===== src/rtl/tank_sensor_scanner.sv =====
// -----------------------------------------------------------------------------
// tank_sensor_scanner
//
// Takes a snapshot of every tank sensor word at once, checks each one against
// its own low/high limits, and then presents the held values one channel at a
// time on a single output bus. A channel that is out of range on ALARM_COUNT
// consecutive snapshots raises a sticky alarm, which puts the block into an
// error mode where the bus shows ERR_CODE until clear_alarm is pulsed.
//
// Ports:
//   CLK          clock, every state update happens on its rising edge
//   reset        synchronous, active-high; has priority over everything
//   scan_en      request sampling/scanning
//   clear_alarm  clears alarms, violation counters and error mode
//   sensor_data  live sensor words, channel i at [i*DATA_W +: DATA_W]
//   thr_lo       per-channel low limit (same packing)
//   thr_hi       per-channel high limit (same packing)
//   out_data     currently presented value (registered)
//   out_ch       channel index of out_data (registered)
//   out_valid    out_data/out_ch meaningful (registered)
//   alarm        sticky per-channel alarm bits (registered)
//   error        high while in the ERROR state (registered)
//   scan_count   number of completed sweeps, wraps to 0 (registered)
// -----------------------------------------------------------------------------
module tank_sensor_scanner #(
    parameter int                DATA_W      = 8,
    parameter int                NUM_CH      = 4,
    parameter int                DWELL       = 2,
    parameter int                ALARM_COUNT = 3,
    parameter logic [DATA_W-1:0] ERR_CODE    = 8'hFF,
    parameter int                COUNT_W     = 8
) (
    input  logic                       CLK,
    input  logic                       reset,
    input  logic                       scan_en,
    input  logic                       clear_alarm,
    input  logic [NUM_CH*DATA_W-1:0]   sensor_data,
    input  logic [NUM_CH*DATA_W-1:0]   thr_lo,
    input  logic [NUM_CH*DATA_W-1:0]   thr_hi,
    output logic [DATA_W-1:0]          out_data,
    output logic [$clog2(NUM_CH)-1:0]  out_ch,
    output logic                       out_valid,
    output logic [NUM_CH-1:0]          alarm,
    output logic                       error,
    output logic [COUNT_W-1:0]         scan_count
);

    localparam int CH_W = $clog2(NUM_CH);
    localparam int DW_W = (DWELL > 1) ? $clog2(DWELL) : 1;
    localparam int VC_W = $clog2(ALARM_COUNT + 1);

    typedef enum logic [1:0] {
        ST_IDLE,
        ST_SAMPLE,
        ST_SCAN,
        ST_ERROR
    } state_t;

    state_t              state_q, state_d;
    logic [CH_W-1:0]     ch_q, ch_d;
    logic [DW_W-1:0]     dwell_q, dwell_d;
    logic [DATA_W-1:0]   shadow_q [NUM_CH];
    logic [DATA_W-1:0]   shadow_d [NUM_CH];
    logic [VC_W-1:0]     viol_q   [NUM_CH];
    logic [VC_W-1:0]     viol_d   [NUM_CH];
    logic [NUM_CH-1:0]   alarm_q, alarm_d;
    logic [COUNT_W-1:0]  scan_count_q, scan_count_d;
    logic [DATA_W-1:0]   out_data_q, out_data_d;
    logic [CH_W-1:0]     out_ch_q, out_ch_d;
    logic                out_valid_q, out_valid_d;
    logic                error_q, error_d;

    // Per-channel snapshot value and the violation count it would produce
    // if this cycle were the SAMPLE exit edge.
    logic [DATA_W-1:0]   sens_w     [NUM_CH];
    logic [VC_W-1:0]     viol_upd_w [NUM_CH];

    generate
        for (genvar gi = 0; gi < NUM_CH; gi++) begin : g_chan
            logic [DATA_W-1:0] lo_w;
            logic [DATA_W-1:0] hi_w;
            logic              out_of_range_w;

            assign sens_w[gi]     = sensor_data[gi*DATA_W +: DATA_W];
            assign lo_w           = thr_lo[gi*DATA_W +: DATA_W];
            assign hi_w           = thr_hi[gi*DATA_W +: DATA_W];
            // Values equal to either limit are in range.
            assign out_of_range_w = (sens_w[gi] < lo_w) || (sens_w[gi] > hi_w);
            assign viol_upd_w[gi] = !out_of_range_w ? '0 :
                                    (viol_q[gi] == VC_W'(ALARM_COUNT)) ? viol_q[gi] :
                                    viol_q[gi] + VC_W'(1);
        end
    endgenerate

    always_comb begin
        state_d      = state_q;
        ch_d         = ch_q;
        dwell_d      = dwell_q;
        shadow_d     = shadow_q;
        viol_d       = viol_q;
        alarm_d      = alarm_q;
        scan_count_d = scan_count_q;

        case (state_q)
            ST_IDLE: begin
                if (scan_en) begin
                    state_d = ST_SAMPLE;
                end
            end

            ST_SAMPLE: begin
                for (int i = 0; i < NUM_CH; i++) begin
                    shadow_d[i] = sens_w[i];
                    viol_d[i]   = viol_upd_w[i];
                    if (viol_upd_w[i] == VC_W'(ALARM_COUNT)) begin
                        alarm_d[i] = 1'b1;
                    end
                end
                // A clear on this same edge wins over a freshly raised alarm;
                // the clear itself is applied after the case statement.
                if ((|alarm_d) && !clear_alarm) begin
                    state_d = ST_ERROR;
                end else begin
                    state_d = ST_SCAN;
                    ch_d    = '0;
                    dwell_d = '0;
                end
            end

            ST_SCAN: begin
                if (dwell_q == DW_W'(DWELL - 1)) begin
                    dwell_d = '0;
                    if (ch_q == CH_W'(NUM_CH - 1)) begin
                        // Sweep finished; scan_en is only consulted here, so
                        // dropping it mid-sweep lets the sweep complete.
                        scan_count_d = scan_count_q + COUNT_W'(1);
                        ch_d         = '0;
                        state_d      = scan_en ? ST_SAMPLE : ST_IDLE;
                    end else begin
                        ch_d = ch_q + CH_W'(1);
                    end
                end else begin
                    dwell_d = dwell_q + DW_W'(1);
                end
            end

            ST_ERROR: begin
                if (clear_alarm) begin
                    state_d = ST_IDLE;
                end
            end

            default: begin
                state_d = ST_IDLE;
            end
        endcase

        if (clear_alarm) begin
            alarm_d = '0;
            for (int i = 0; i < NUM_CH; i++) begin
                viol_d[i] = '0;
            end
        end

        // Outputs are registered from the next state so they line up with the
        // state they describe (ch0 shows the cycle after SAMPLE).
        out_data_d  = out_data_q;
        out_ch_d    = out_ch_q;
        out_valid_d = 1'b0;
        error_d     = 1'b0;
        case (state_d)
            ST_SCAN: begin
                out_valid_d = 1'b1;
                out_data_d  = shadow_d[ch_d];
                out_ch_d    = ch_d;
            end
            ST_ERROR: begin
                out_valid_d = 1'b1;
                out_data_d  = ERR_CODE;
                out_ch_d    = '0;
                error_d     = 1'b1;
            end
            default: begin
                out_valid_d = 1'b0;
            end
        endcase
    end

    always_ff @(posedge CLK) begin
        if (reset) begin
            state_q      <= ST_IDLE;
            ch_q         <= '0;
            dwell_q      <= '0;
            alarm_q      <= '0;
            scan_count_q <= '0;
            out_data_q   <= '0;
            out_ch_q     <= '0;
            out_valid_q  <= 1'b0;
            error_q      <= 1'b0;
            for (int i = 0; i < NUM_CH; i++) begin
                shadow_q[i] <= '0;
                viol_q[i]   <= '0;
            end
        end else begin
            state_q      <= state_d;
            ch_q         <= ch_d;
            dwell_q      <= dwell_d;
            alarm_q      <= alarm_d;
            scan_count_q <= scan_count_d;
            out_data_q   <= out_data_d;
            out_ch_q     <= out_ch_d;
            out_valid_q  <= out_valid_d;
            error_q      <= error_d;
            shadow_q     <= shadow_d;
            viol_q       <= viol_d;
        end
    end

    assign out_data   = out_data_q;
    assign out_ch     = out_ch_q;
    assign out_valid  = out_valid_q;
    assign alarm      = alarm_q;
    assign error      = error_q;
    assign scan_count = scan_count_q;

endmodule


===== config.mk =====
export PLATFORM = asap7
export DESIGN_NAME = tank_sensor_scanner
export DESIGN_NICKNAME = d
export VERILOG_FILES = /design/src/rtl/tank_sensor_scanner.sv
export SDC_FILE = /design/constraint.sdc
export NUM_CORES = 1
export LEC_CHECK = 0
export BUFFER_PORTS_ARGS = -buffer_cell BUFx4_ASAP7_75t_R
export CAP_MARGIN = 5
export CELL_PAD_IN_SITES_DETAIL_PLACEMENT = 1
export CELL_PAD_IN_SITES_GLOBAL_PLACEMENT = 1
export CORE_MARGIN = 1
export CORE_UTILIZATION = 46
export CORNER = BC
export DETAILED_ROUTE_END_ITERATION = 8
export PLACE_DENSITY_LB_ADDON = 0.3
export SLEW_MARGIN = 10
export SYNTH_ARGS = -nofsm -noshare
export SYNTH_HDL_FRONTEND = slang
export SYNTH_SLANG_ARGS = --single-unit

===== constraint.sdc =====
# times in ps, capacitances in fF
create_clock -name CLK -period 760 [get_ports CLK]
set_input_delay 76 -clock CLK [delete_from_list [all_inputs] [get_ports CLK]]
set_output_delay 76 -clock CLK [all_outputs]
set_load 5 [all_outputs]

# Word-level counts from Yosys, hierarchy flattened
# Index checks and enable logic that the tools add are counted.
[word_totals]
ff_bits = 69
in_bits = 100
out_inout_bits = 24
wordCells = 101
[op_classes]
add_sub_neg = 7
n_lt_le_gt_ge = 9
eq_ne = 15
muxes = 38
n_bitwise = 1
reduce_logical = 14
[op_table]
columns = ["cell", "count"]
rows = [
  ["8-bit greater-than comparator", 4],
  ["8-bit less-than comparator", 4],
  ["32-bit 2-to-1 mux", 1],
  ["2-bit 2-to-1 mux", 15],
  ["2-bit == test, second input constant", 13],
  ["8-bit binary-select mux with 2-bit select", 1],
  ["8-bit 2-to-1 mux", 2],
  ["8-bit case mux with 2 select lines", 1],
  ["1-bit 2-to-1 mux", 14],
  ["2-bit by 1-bit adder with 2-bit output, second input constant", 5],
  ["8-bit by 1-bit adder with 8-bit output, second input constant", 1],
  ["2-bit case mux with 2 select lines", 2],
  ["2-bit case mux with 4 select lines", 1],
  ["1-bit logical OR", 4],
  ["2-bit nonzero test", 2],
  ["2-bit OR reduction", 2],
  ["4-bit OR reduction", 1],
  ["3-bit >= comparator, second input constant", 1],
  ["2-bit inverter with 3-bit output", 1],
  ["3-bit AND reduction", 1],
  ["2-bit by 1-bit == test with 1-bit output, second input constant", 1],
  ["2-bit logical NOT", 1],
  ["2-bit != test, second input constant", 1],
  ["1-bit case mux with 2 select lines", 1],
  ["4 further kinds", 4],
]

# Logic depth before layout (Yosys ltp)
# Gate-level depths: netlist (run 1).
[logic_depth]
word_depth = 15
mapped_depth = 13
mapped_depth_nobuf = 11

# Worst setup path after synthesis (run 1)
# OpenSTA, ideal clock, no wires.
[synth_path]
kind = "input port to flip-flop"
from = "in sensor_data[7]"
to = "reg out_data_q[7], in the netlist out_data[7]"
setup_ps = 15.2
arrival_ps = 313.6
path_slack_ps = 431.1
path_stages = 12
path_cell_list = "XOR2x2 > AO221x1 > OR4x1 > OA211x2 > NAND2x1 > AO32x2 > OA31x2 > OAI21x1 > BUFx6f > NAND2x1 > AO21x1 > OA211x2"
[synth_between]
elab_chain_len = 15
word_cells_on_any_way = 22
[synth_rtl]
columns = ["element", "line", "source"]
rows = [
  ["start: declaration", "37", "input logic [NUM_CH*DATA_W-1:0] sensor_data,"],
  ["8-bit less-than comparator or 8-bit greater-than comparator (tied branches)", "88", "assign out_of_range_w = (sens_w[gi] < lo_w) || (sens_w[gi] > hi_w);"],
  ["1-bit logical OR", "88", ""],
  ["2-bit 2-to-1 mux", "89", "assign viol_upd_w[gi] = !out_of_range_w ? '0 :"],
  ["2-bit == test", "115", "if (viol_upd_w[i] == VC_W'(ALARM_COUNT)) begin"],
  ["1-bit 2-to-1 mux", "115", ""],
  ["1-bit 2-to-1 mux", "104", "case (state_q)"],
  ["4-bit OR reduction", "121", "if ((|alarm_d) && !clear_alarm) begin"],
  ["1-bit logical AND", "121", ""],
  ["2-bit 2-to-1 mux", "121", ""],
  ["2-bit case mux with 2 select lines", "104", ""],
  ["2-bit inverter with 3-bit output (not written as such)", "174", "out_data_d = shadow_d[ch_d];"],
  ["8-bit binary-select mux with 2-bit select", "174", ""],
  ["8-bit 2-to-1 mux (not written as such) (2 in a row)", "174", ""],
  ["8-bit case mux with 2 select lines", "171", "case (state_d)"],
  ["end signal: assignment", "210", "out_data_q <= out_data_d;"],
  ["end: declaration", "68", "logic [DATA_W-1:0] out_data_q, out_data_d;"],
]
# Several ways; a longest one is shown, not always the timed one. The select of a mux whose other input is x is not followed.
# A chain may end at the register's enable or synchronous reset.

# Worst setup path in the final report (run 1)
[layout_path]
from = "reg state_q[0]"
to = "reg out_data_q[2], in the netlist out_data[2]"
[layout_between]
elab_chain_len = 7
word_cells_on_any_way = 19
[layout_rtl]
columns = ["element", "line", "source"]
rows = [
  ["start: declaration", "59", "state_t state_q, state_d;"],
  ["start signal: assignment", "205", "state_q <= state_d;"],
  ["2-bit == test or 2-bit by 1-bit == test with 1-bit output (tied branches)", "104", ""],
  ["2-bit case mux with 2 select lines", "104", ""],
  ["2-bit inverter with 3-bit output (not written as such)", "174", ""],
  ["8-bit binary-select mux with 2-bit select", "174", ""],
  ["8-bit 2-to-1 mux (not written as such) (2 in a row)", "174", ""],
  ["8-bit case mux with 2 select lines", "171", ""],
]
# Several ways; a longest one is shown, not always the timed one. The select of a mux whose other input is x is not followed.

==> results of run 1 <==
==> cells in the final DEF (no fill, tap or decap), drive strengths merged, types with 22 or more instances in the layout <==
cell type / instances
AND2: 25
AND3: 39
AO21: 54
BUF: 139
DFFHQN: 68
INV: 94
NAND2: 38
NOR2: 54
OA21: 31
OA211: 22
XNOR2: 32
==> through the flow <==
step | power (mW) | instances | hold slack (ps) | utilization, % | setup WS, ps
6_report | 0.452 | 809 | 39.4 | 57.8 | 390
5_1_grt | 0.464 | 809 | 40.7 | 57.8 | 367
4_1_cts | 0.453 | 809 | 39.6 | 57.8 | 390
3_5_place_dp | 0.316 | 794 | 39.3 | 56.1 | 382
3_3_place_gp | 0.314 | 794 | 38.7 | 56.1 | 388
2_1_floorplan | 0.275 | 602 | 37.5 | - | 431
==> worst paths after layout <==
kind                            startpoint     endpoint  cells past startpoint
worst max register to register  state_q[0]  out_data[2]                      6
worst min register to register    alarm[1]     alarm[1]                      1
worst max-delay path            state_q[0]  out_data[2]                      6
worst min-delay path              alarm[1]     alarm[1]                      1
==> where the power goes <==
part           switching, mW  internal (mW)
registers            0.00656          0.155
clock network         0.0497         0.0912
logic                 0.0745         0.0753
==> flip-flops by register name (all words and copies together) (netlist names) <==
signal and flops:
shadow_q 32, out_data 8, scan_count 8, viol_q 8, alarm 4, ch_q 2, out_ch 2, state_q 2
dwell_q 1, error 1
==> routing by layer <==
layer | vias to the layer above | share of wire, % | global-route usage [%]
M7 | - | 0 | 0
M6 | 0 | 0 | 0
M5 | 0 | 4.2 | 2.94
M4 | 83 | 6.2 | 2.84
M3 | 236 | 51 | 21.3
M2 | 2991 | 39 | 21.0
M1 | 2250 | - | -
==> worst register-to-register path, stage by stage (launching register included) <==
cell and delay [ps]:
DFFHQNx1 54, INVx1 72, NAND2x1 100, OAI21x1 70
NAND2x1 31, AO21x1 17, OA211x2 20
==> logic make-up (layout without fill, tap and decap cells) <==
family,count (synthesis),count (layout),share of synthesized area (%)
and+or+nand+nor,196,196,24.9
adders and majority gates,16,16,2.98
buffers and inverters,116,233,8.60
AOI/OAI and AO/OA,170,170,27.2
DFF,68,68,28.1
xor gates and xnor gates,36,36,8.21
==> cell type report <==
class | instances | area, um2 | area share [%]
Multi-Input combinational cell | 418 | 44.6 | 51.7
Sequential cell | 68 | 19.8 | 22.9
Timing Repair Buffer | 124 | 12.6 | 14.6
Inverter | 94 | 4.13 | 4.77
Tap cell | 90 | 2.62 | 3.04
Clock buffer | 15 | 2.57 | 2.97
==> out/metrics.cfg, run 1 <==
[layout]
antennaDiodeCount=0
final_nets=815
drive_gt1_share_pct=40.2
fill_cells=1141
syn2layout_area_growth_pct=22.5
final_area_um2=86.4

[place]
portBuffers=123
hpwlAfterDp_um=1340
globalplace.congestion=0.573
place_area_um2=83.9

[floorplan]
die-height_um=14.4
initial_core_util_pct=47.2
die_w_um=14.4
pin_count=124
die_area_um2=207
core_um2=150
num_rows=45

[hold_path]
min_path_type=flop to flop

[setup_path]
path_cells=INVx1 -> NAND2x1 -> OAI21x1 -> NAND2x1 -> AO21x1 -> OA211x2
crit_family=simple AND/OR/NAND/NOR gates
arrival_ps=409
slowest_delay_ps=98
crit_slowest_cell=NAND2x1
rrSetupSlack_ps=390
critPathRequiredTime_ps=799
critPathMaxFanout=32
critPathBufInv=1
critPathKind=flop to flop
endpoint_kind=flop
crit_path_frequent_cell=NAND2x1
start_kind=flop

[synth]
ys.flop_type=DFFHQNx1
ys_warn_count=1
async_flop_share_pct=0
syn_nets=702
yosysMostFrequentCell=INVx1
syn_avg_cell_area_um2=0.117
ys_seq_area_share_pct=28.1
ys_types=35
syn_area_um2=70.5
synth.area.top_cells=DFFHQNx1, XNOR2x2, AO21x1, NOR2x1, INVx1
yosysTopAreaCell=DFFHQNx1
synthCells=602
synth_commonest_cells=INVx1, DFFHQNx1, AO21x1, NOR2x1, AND3x1
yosysTopAreaCellShare_pct=28.1
synth-seq-cells=68

[power]
leakage_nw=56.2
p_per_area_nw_per_um2=5230
ir_drop_uv=1590

[routing]
drt.antenna.violating_nets=0
wl_m2_um=645
m3_length_um=840
vias=5560
vias_per_cell=6.87
drtIter0Drc=128
route.m4.wl_um=103
first_pass_iters=4
drc=0
finalWirelength_um=1660
wl_per_cell_um=2.05

[sta]
skew_ps=2.76
fmax_ghz=2.70
slew-limit-headroom_pct=47.7
final-hold-violation-count=0
min_period_over_period_pct=48.7
rsz0062_at_grt=no
setup_viol=0
drv_slew=0
period_needed_ps=370
tightestPinTransition_ps=167
setup_tns_ps=0

[clock_tree]
clk_latency_ps=47
htreeDepth=3
clock-sinks=68
cts_buffers=9
clk_pin_slew_ps=17
cts-resized-gates=0
postCtsSetupBuffers=0
ctsHoldBuffers=0
cts.root.buffer_cell=BUFx4
cts_tree=done
clockBufferDepth=2

[global_route]
grt_max_degree=41
grt.total_usage_pct=9.96
grt_pass1_wl_um=2700
grt-ovfl-total=0
grt_pass1_vias=5649

[flow_run]
maxCapViolCount=0

[run_status]
status=finished, final reports clean

No activity file was read; power rests on OpenSTA's default activity.
==> inputs of run 2 (changes only) <==
--- a/config.mk
+++ b/config.mk
@@ -10,7 +10,7 @@
 export CELL_PAD_IN_SITES_DETAIL_PLACEMENT = 1
 export CELL_PAD_IN_SITES_GLOBAL_PLACEMENT = 1
 export CORE_MARGIN = 1
-export CORE_UTILIZATION = 46
+export CORE_UTILIZATION = 38
 export CORNER = BC
 export DETAILED_ROUTE_END_ITERATION = 8
 export PLACE_DENSITY_LB_ADDON = 0.3
==> constraint.sdc (replaced) <==
# times in ps, capacitances in fF
create_clock -name CLK -period 320 [get_ports CLK]
set_input_delay 32 -clock CLK [delete_from_list [all_inputs] [get_ports CLK]]
set_output_delay 32 -clock CLK [all_outputs]
set_load 5 [all_outputs]
==> out/metrics.cfg, run 2 (synthesis gave the netlist of run 1 again) <==
[sta]
rsz0062_at_grt=no  ; unchanged
period_needed_ps=287  ; was 370 ps
drv_slew=0  ; unchanged
slew-limit-headroom_pct=67.9  ; was 47.7%
min_period_over_period_pct=89.7  ; was 48.7%
setup_viol=0  ; unchanged
setup_tns_ps=0  ; unchanged
fmax_ghz=3.48  ; was 2.70 GHz
tightestPinTransition_ps=103  ; was 167 ps
skew_ps=2.54  ; was 2.76 ps
final-hold-violation-count=0  ; unchanged

[global_route]
grt.total_usage_pct=8.61  ; was 9.96%
grt_pass1_wl_um=2720  ; was 2700 um
grt-busiest-layer=M3  ; unchanged
grt_max_degree=39  ; was 41
use_m4_pct=2.62  ; was 2.84%
grt_pass1_vias=5666  ; was 5,649
grtUsagem3_pct=18.4  ; was 21.3%
grt-ovfl-total=0  ; unchanged
use_m2_pct=18.0  ; was 21.0%

[place]
place_area_um2=84.7  ; was 83.9 um2
globalplace.congestion=0.577  ; was 0.573
hpwlAfterDp_um=1420  ; was 1340 um
portBuffers=123  ; unchanged

[setup_path]
r2r_cells=8  ; was 6
cp-startpoint=state_q[0]  ; unchanged
arrival_ps=332  ; was 409 ps
worstReg2RegStart=state_q[0]  ; unchanged
critPathMaxFanout=38  ; was 32
endpoint_kind=flop  ; unchanged
start_kind=flop  ; unchanged
rrSetupSlack_ps=33  ; was 390 ps
critPathKind=flop to flop  ; unchanged
critPathRequiredTime_ps=365  ; was 799 ps
r2r_end=out_data[5]  ; was out_data[2]

[routing]
route.m4.wl_um=114  ; was 103 um
finalWirelength_um=1720  ; was 1660 um
drc=0  ; unchanged
wl_m2_um=669  ; was 645 um
drtIter0Drc=91  ; was 128
vias=5614  ; was 5,560
first_pass_iters=4  ; unchanged
wl_per_cell_um=2.08  ; was 2.05 um
vias_per_cell=6.80  ; was 6.87
drt.antenna.violating_nets=0  ; unchanged
m3_length_um=859  ; was 840 um

[layout]
fill_cells=1255  ; was 1,141
final_area_um2=87.2  ; was 86.4 um2
final_cell_mix=BUFx4, INVx1, DFFHQNx1, NOR2x1, AO21x1  ; unchanged
drive_gt1_share_pct=40.8  ; was 40.2%
final_nets=821  ; was 815
syn2layout_area_growth_pct=23.6  ; was 22.5%
largest_register_ffs=32  ; unchanged
final_common_cell=BUFx4  ; unchanged
regMostFlops=shadow_q  ; unchanged
antennaDiodeCount=0  ; unchanged

[clock_tree]
clock-sinks=68  ; unchanged
cts.root.buffer_cell=BUFx4  ; unchanged
ctsHoldBuffers=0  ; unchanged
clk_pin_slew_ps=17  ; about the same
htreeDepth=3  ; unchanged
cts_tree=done  ; unchanged
cts-resized-gates=0  ; unchanged
postCtsSetupBuffers=0  ; unchanged
clk_latency_ps=47  ; about the same
cts_buffers=9  ; unchanged
clockBufferDepth=2  ; unchanged

[floorplan]
pin_count=124  ; unchanged
num_rows=50  ; was 45
die-height_um=15.6  ; was 14.4 um
die_w_um=15.6  ; was 14.4 um
die_area_um2=244  ; was 207 um2
core_um2=183  ; was 150 um2
initial_core_util_pct=38.5  ; was 47.2%

[hold_path]
min_path_type=input pin to flop  ; was flop to flop
hold_end=shadow_q[14]  ; was alarm[1]
min_from=reset  ; was alarm[1]
hold_depth=2  ; was 1

[power]
ir_drop_uv=3610  ; was 1590 uV
p_per_area_nw_per_um2=12200  ; was 5230 nW/um2
leakage_nw=56.8  ; was 56.2 nW

[run_status]
status=finished, final reports clean  ; unchanged

[flow_run]
maxCapViolCount=0  ; unchanged

run 2: worst max-delay path by stage:
stage / slack [ps] / endpoint
final: 33 / out_data[5]
after global routing: 21 / out_data[2]
after floorplan: 35 / out_data[7]
after detailed placement: 8 / out_data[7]
after CTS: 43 / out_data[3]
after global placement: 14 / out_data[4]
run 2: final cells by class:
class	instances	area (um2)	share of cell area, %
multi-input combinational	418	44.6	51.2
clock buffer	16	2.48	2.84
sequential	68	19.8	22.7
timing repair buffer	130	13.2	15.2
tap	100	2.92	3.34
inverter	94	4.13	4.73
run 2: metrics by stage:
stage | cells | util (%) | power (mW) | setup slack, ps | hold WS (ps)
floorplan | 602 | - | 0.653 | 35.1 | 37.5
global placement | 810 | 46.3 | 0.752 | 13.5 | 38.8
detailed placement | 810 | 46.3 | 0.756 | 8.06 | 39.3
CTS | 826 | 47.7 | 1.07 | 42.9 | 13.7
global route | 826 | 47.7 | 1.09 | 21.2 | 12.3
finish | 826 | 47.7 | 1.07 | 33.0 | 14.8
run 2: critical path: stages (launching register included):
cell	delay, ps
DFFHQNx1	55
INVx1	14
BUFx3	31
NAND2x1	24
BUFx3	41
OA21x2	46
NAND2x1	10
AO21x1	16
OA211x2	26
run 2: power breakdown:
group          internal [mW]  switching (mW)  leakage (nW)
registers              0.368          0.0108          11.1
clock network          0.203           0.118          2.19
logic                  0.180           0.186          43.5
run 2: routing by layer:
| metal | part of all wire, % | up-vias |
|---|---|---|
| M5 | 4.5 | 0 |
| M4 | 6.6 | 79 |
| M1 | - | 2263 |
| M3 | 50 | 255 |
| M2 | 39 | 3017 |
| M7 | 0 | - |
| M6 | 0 | 0 |
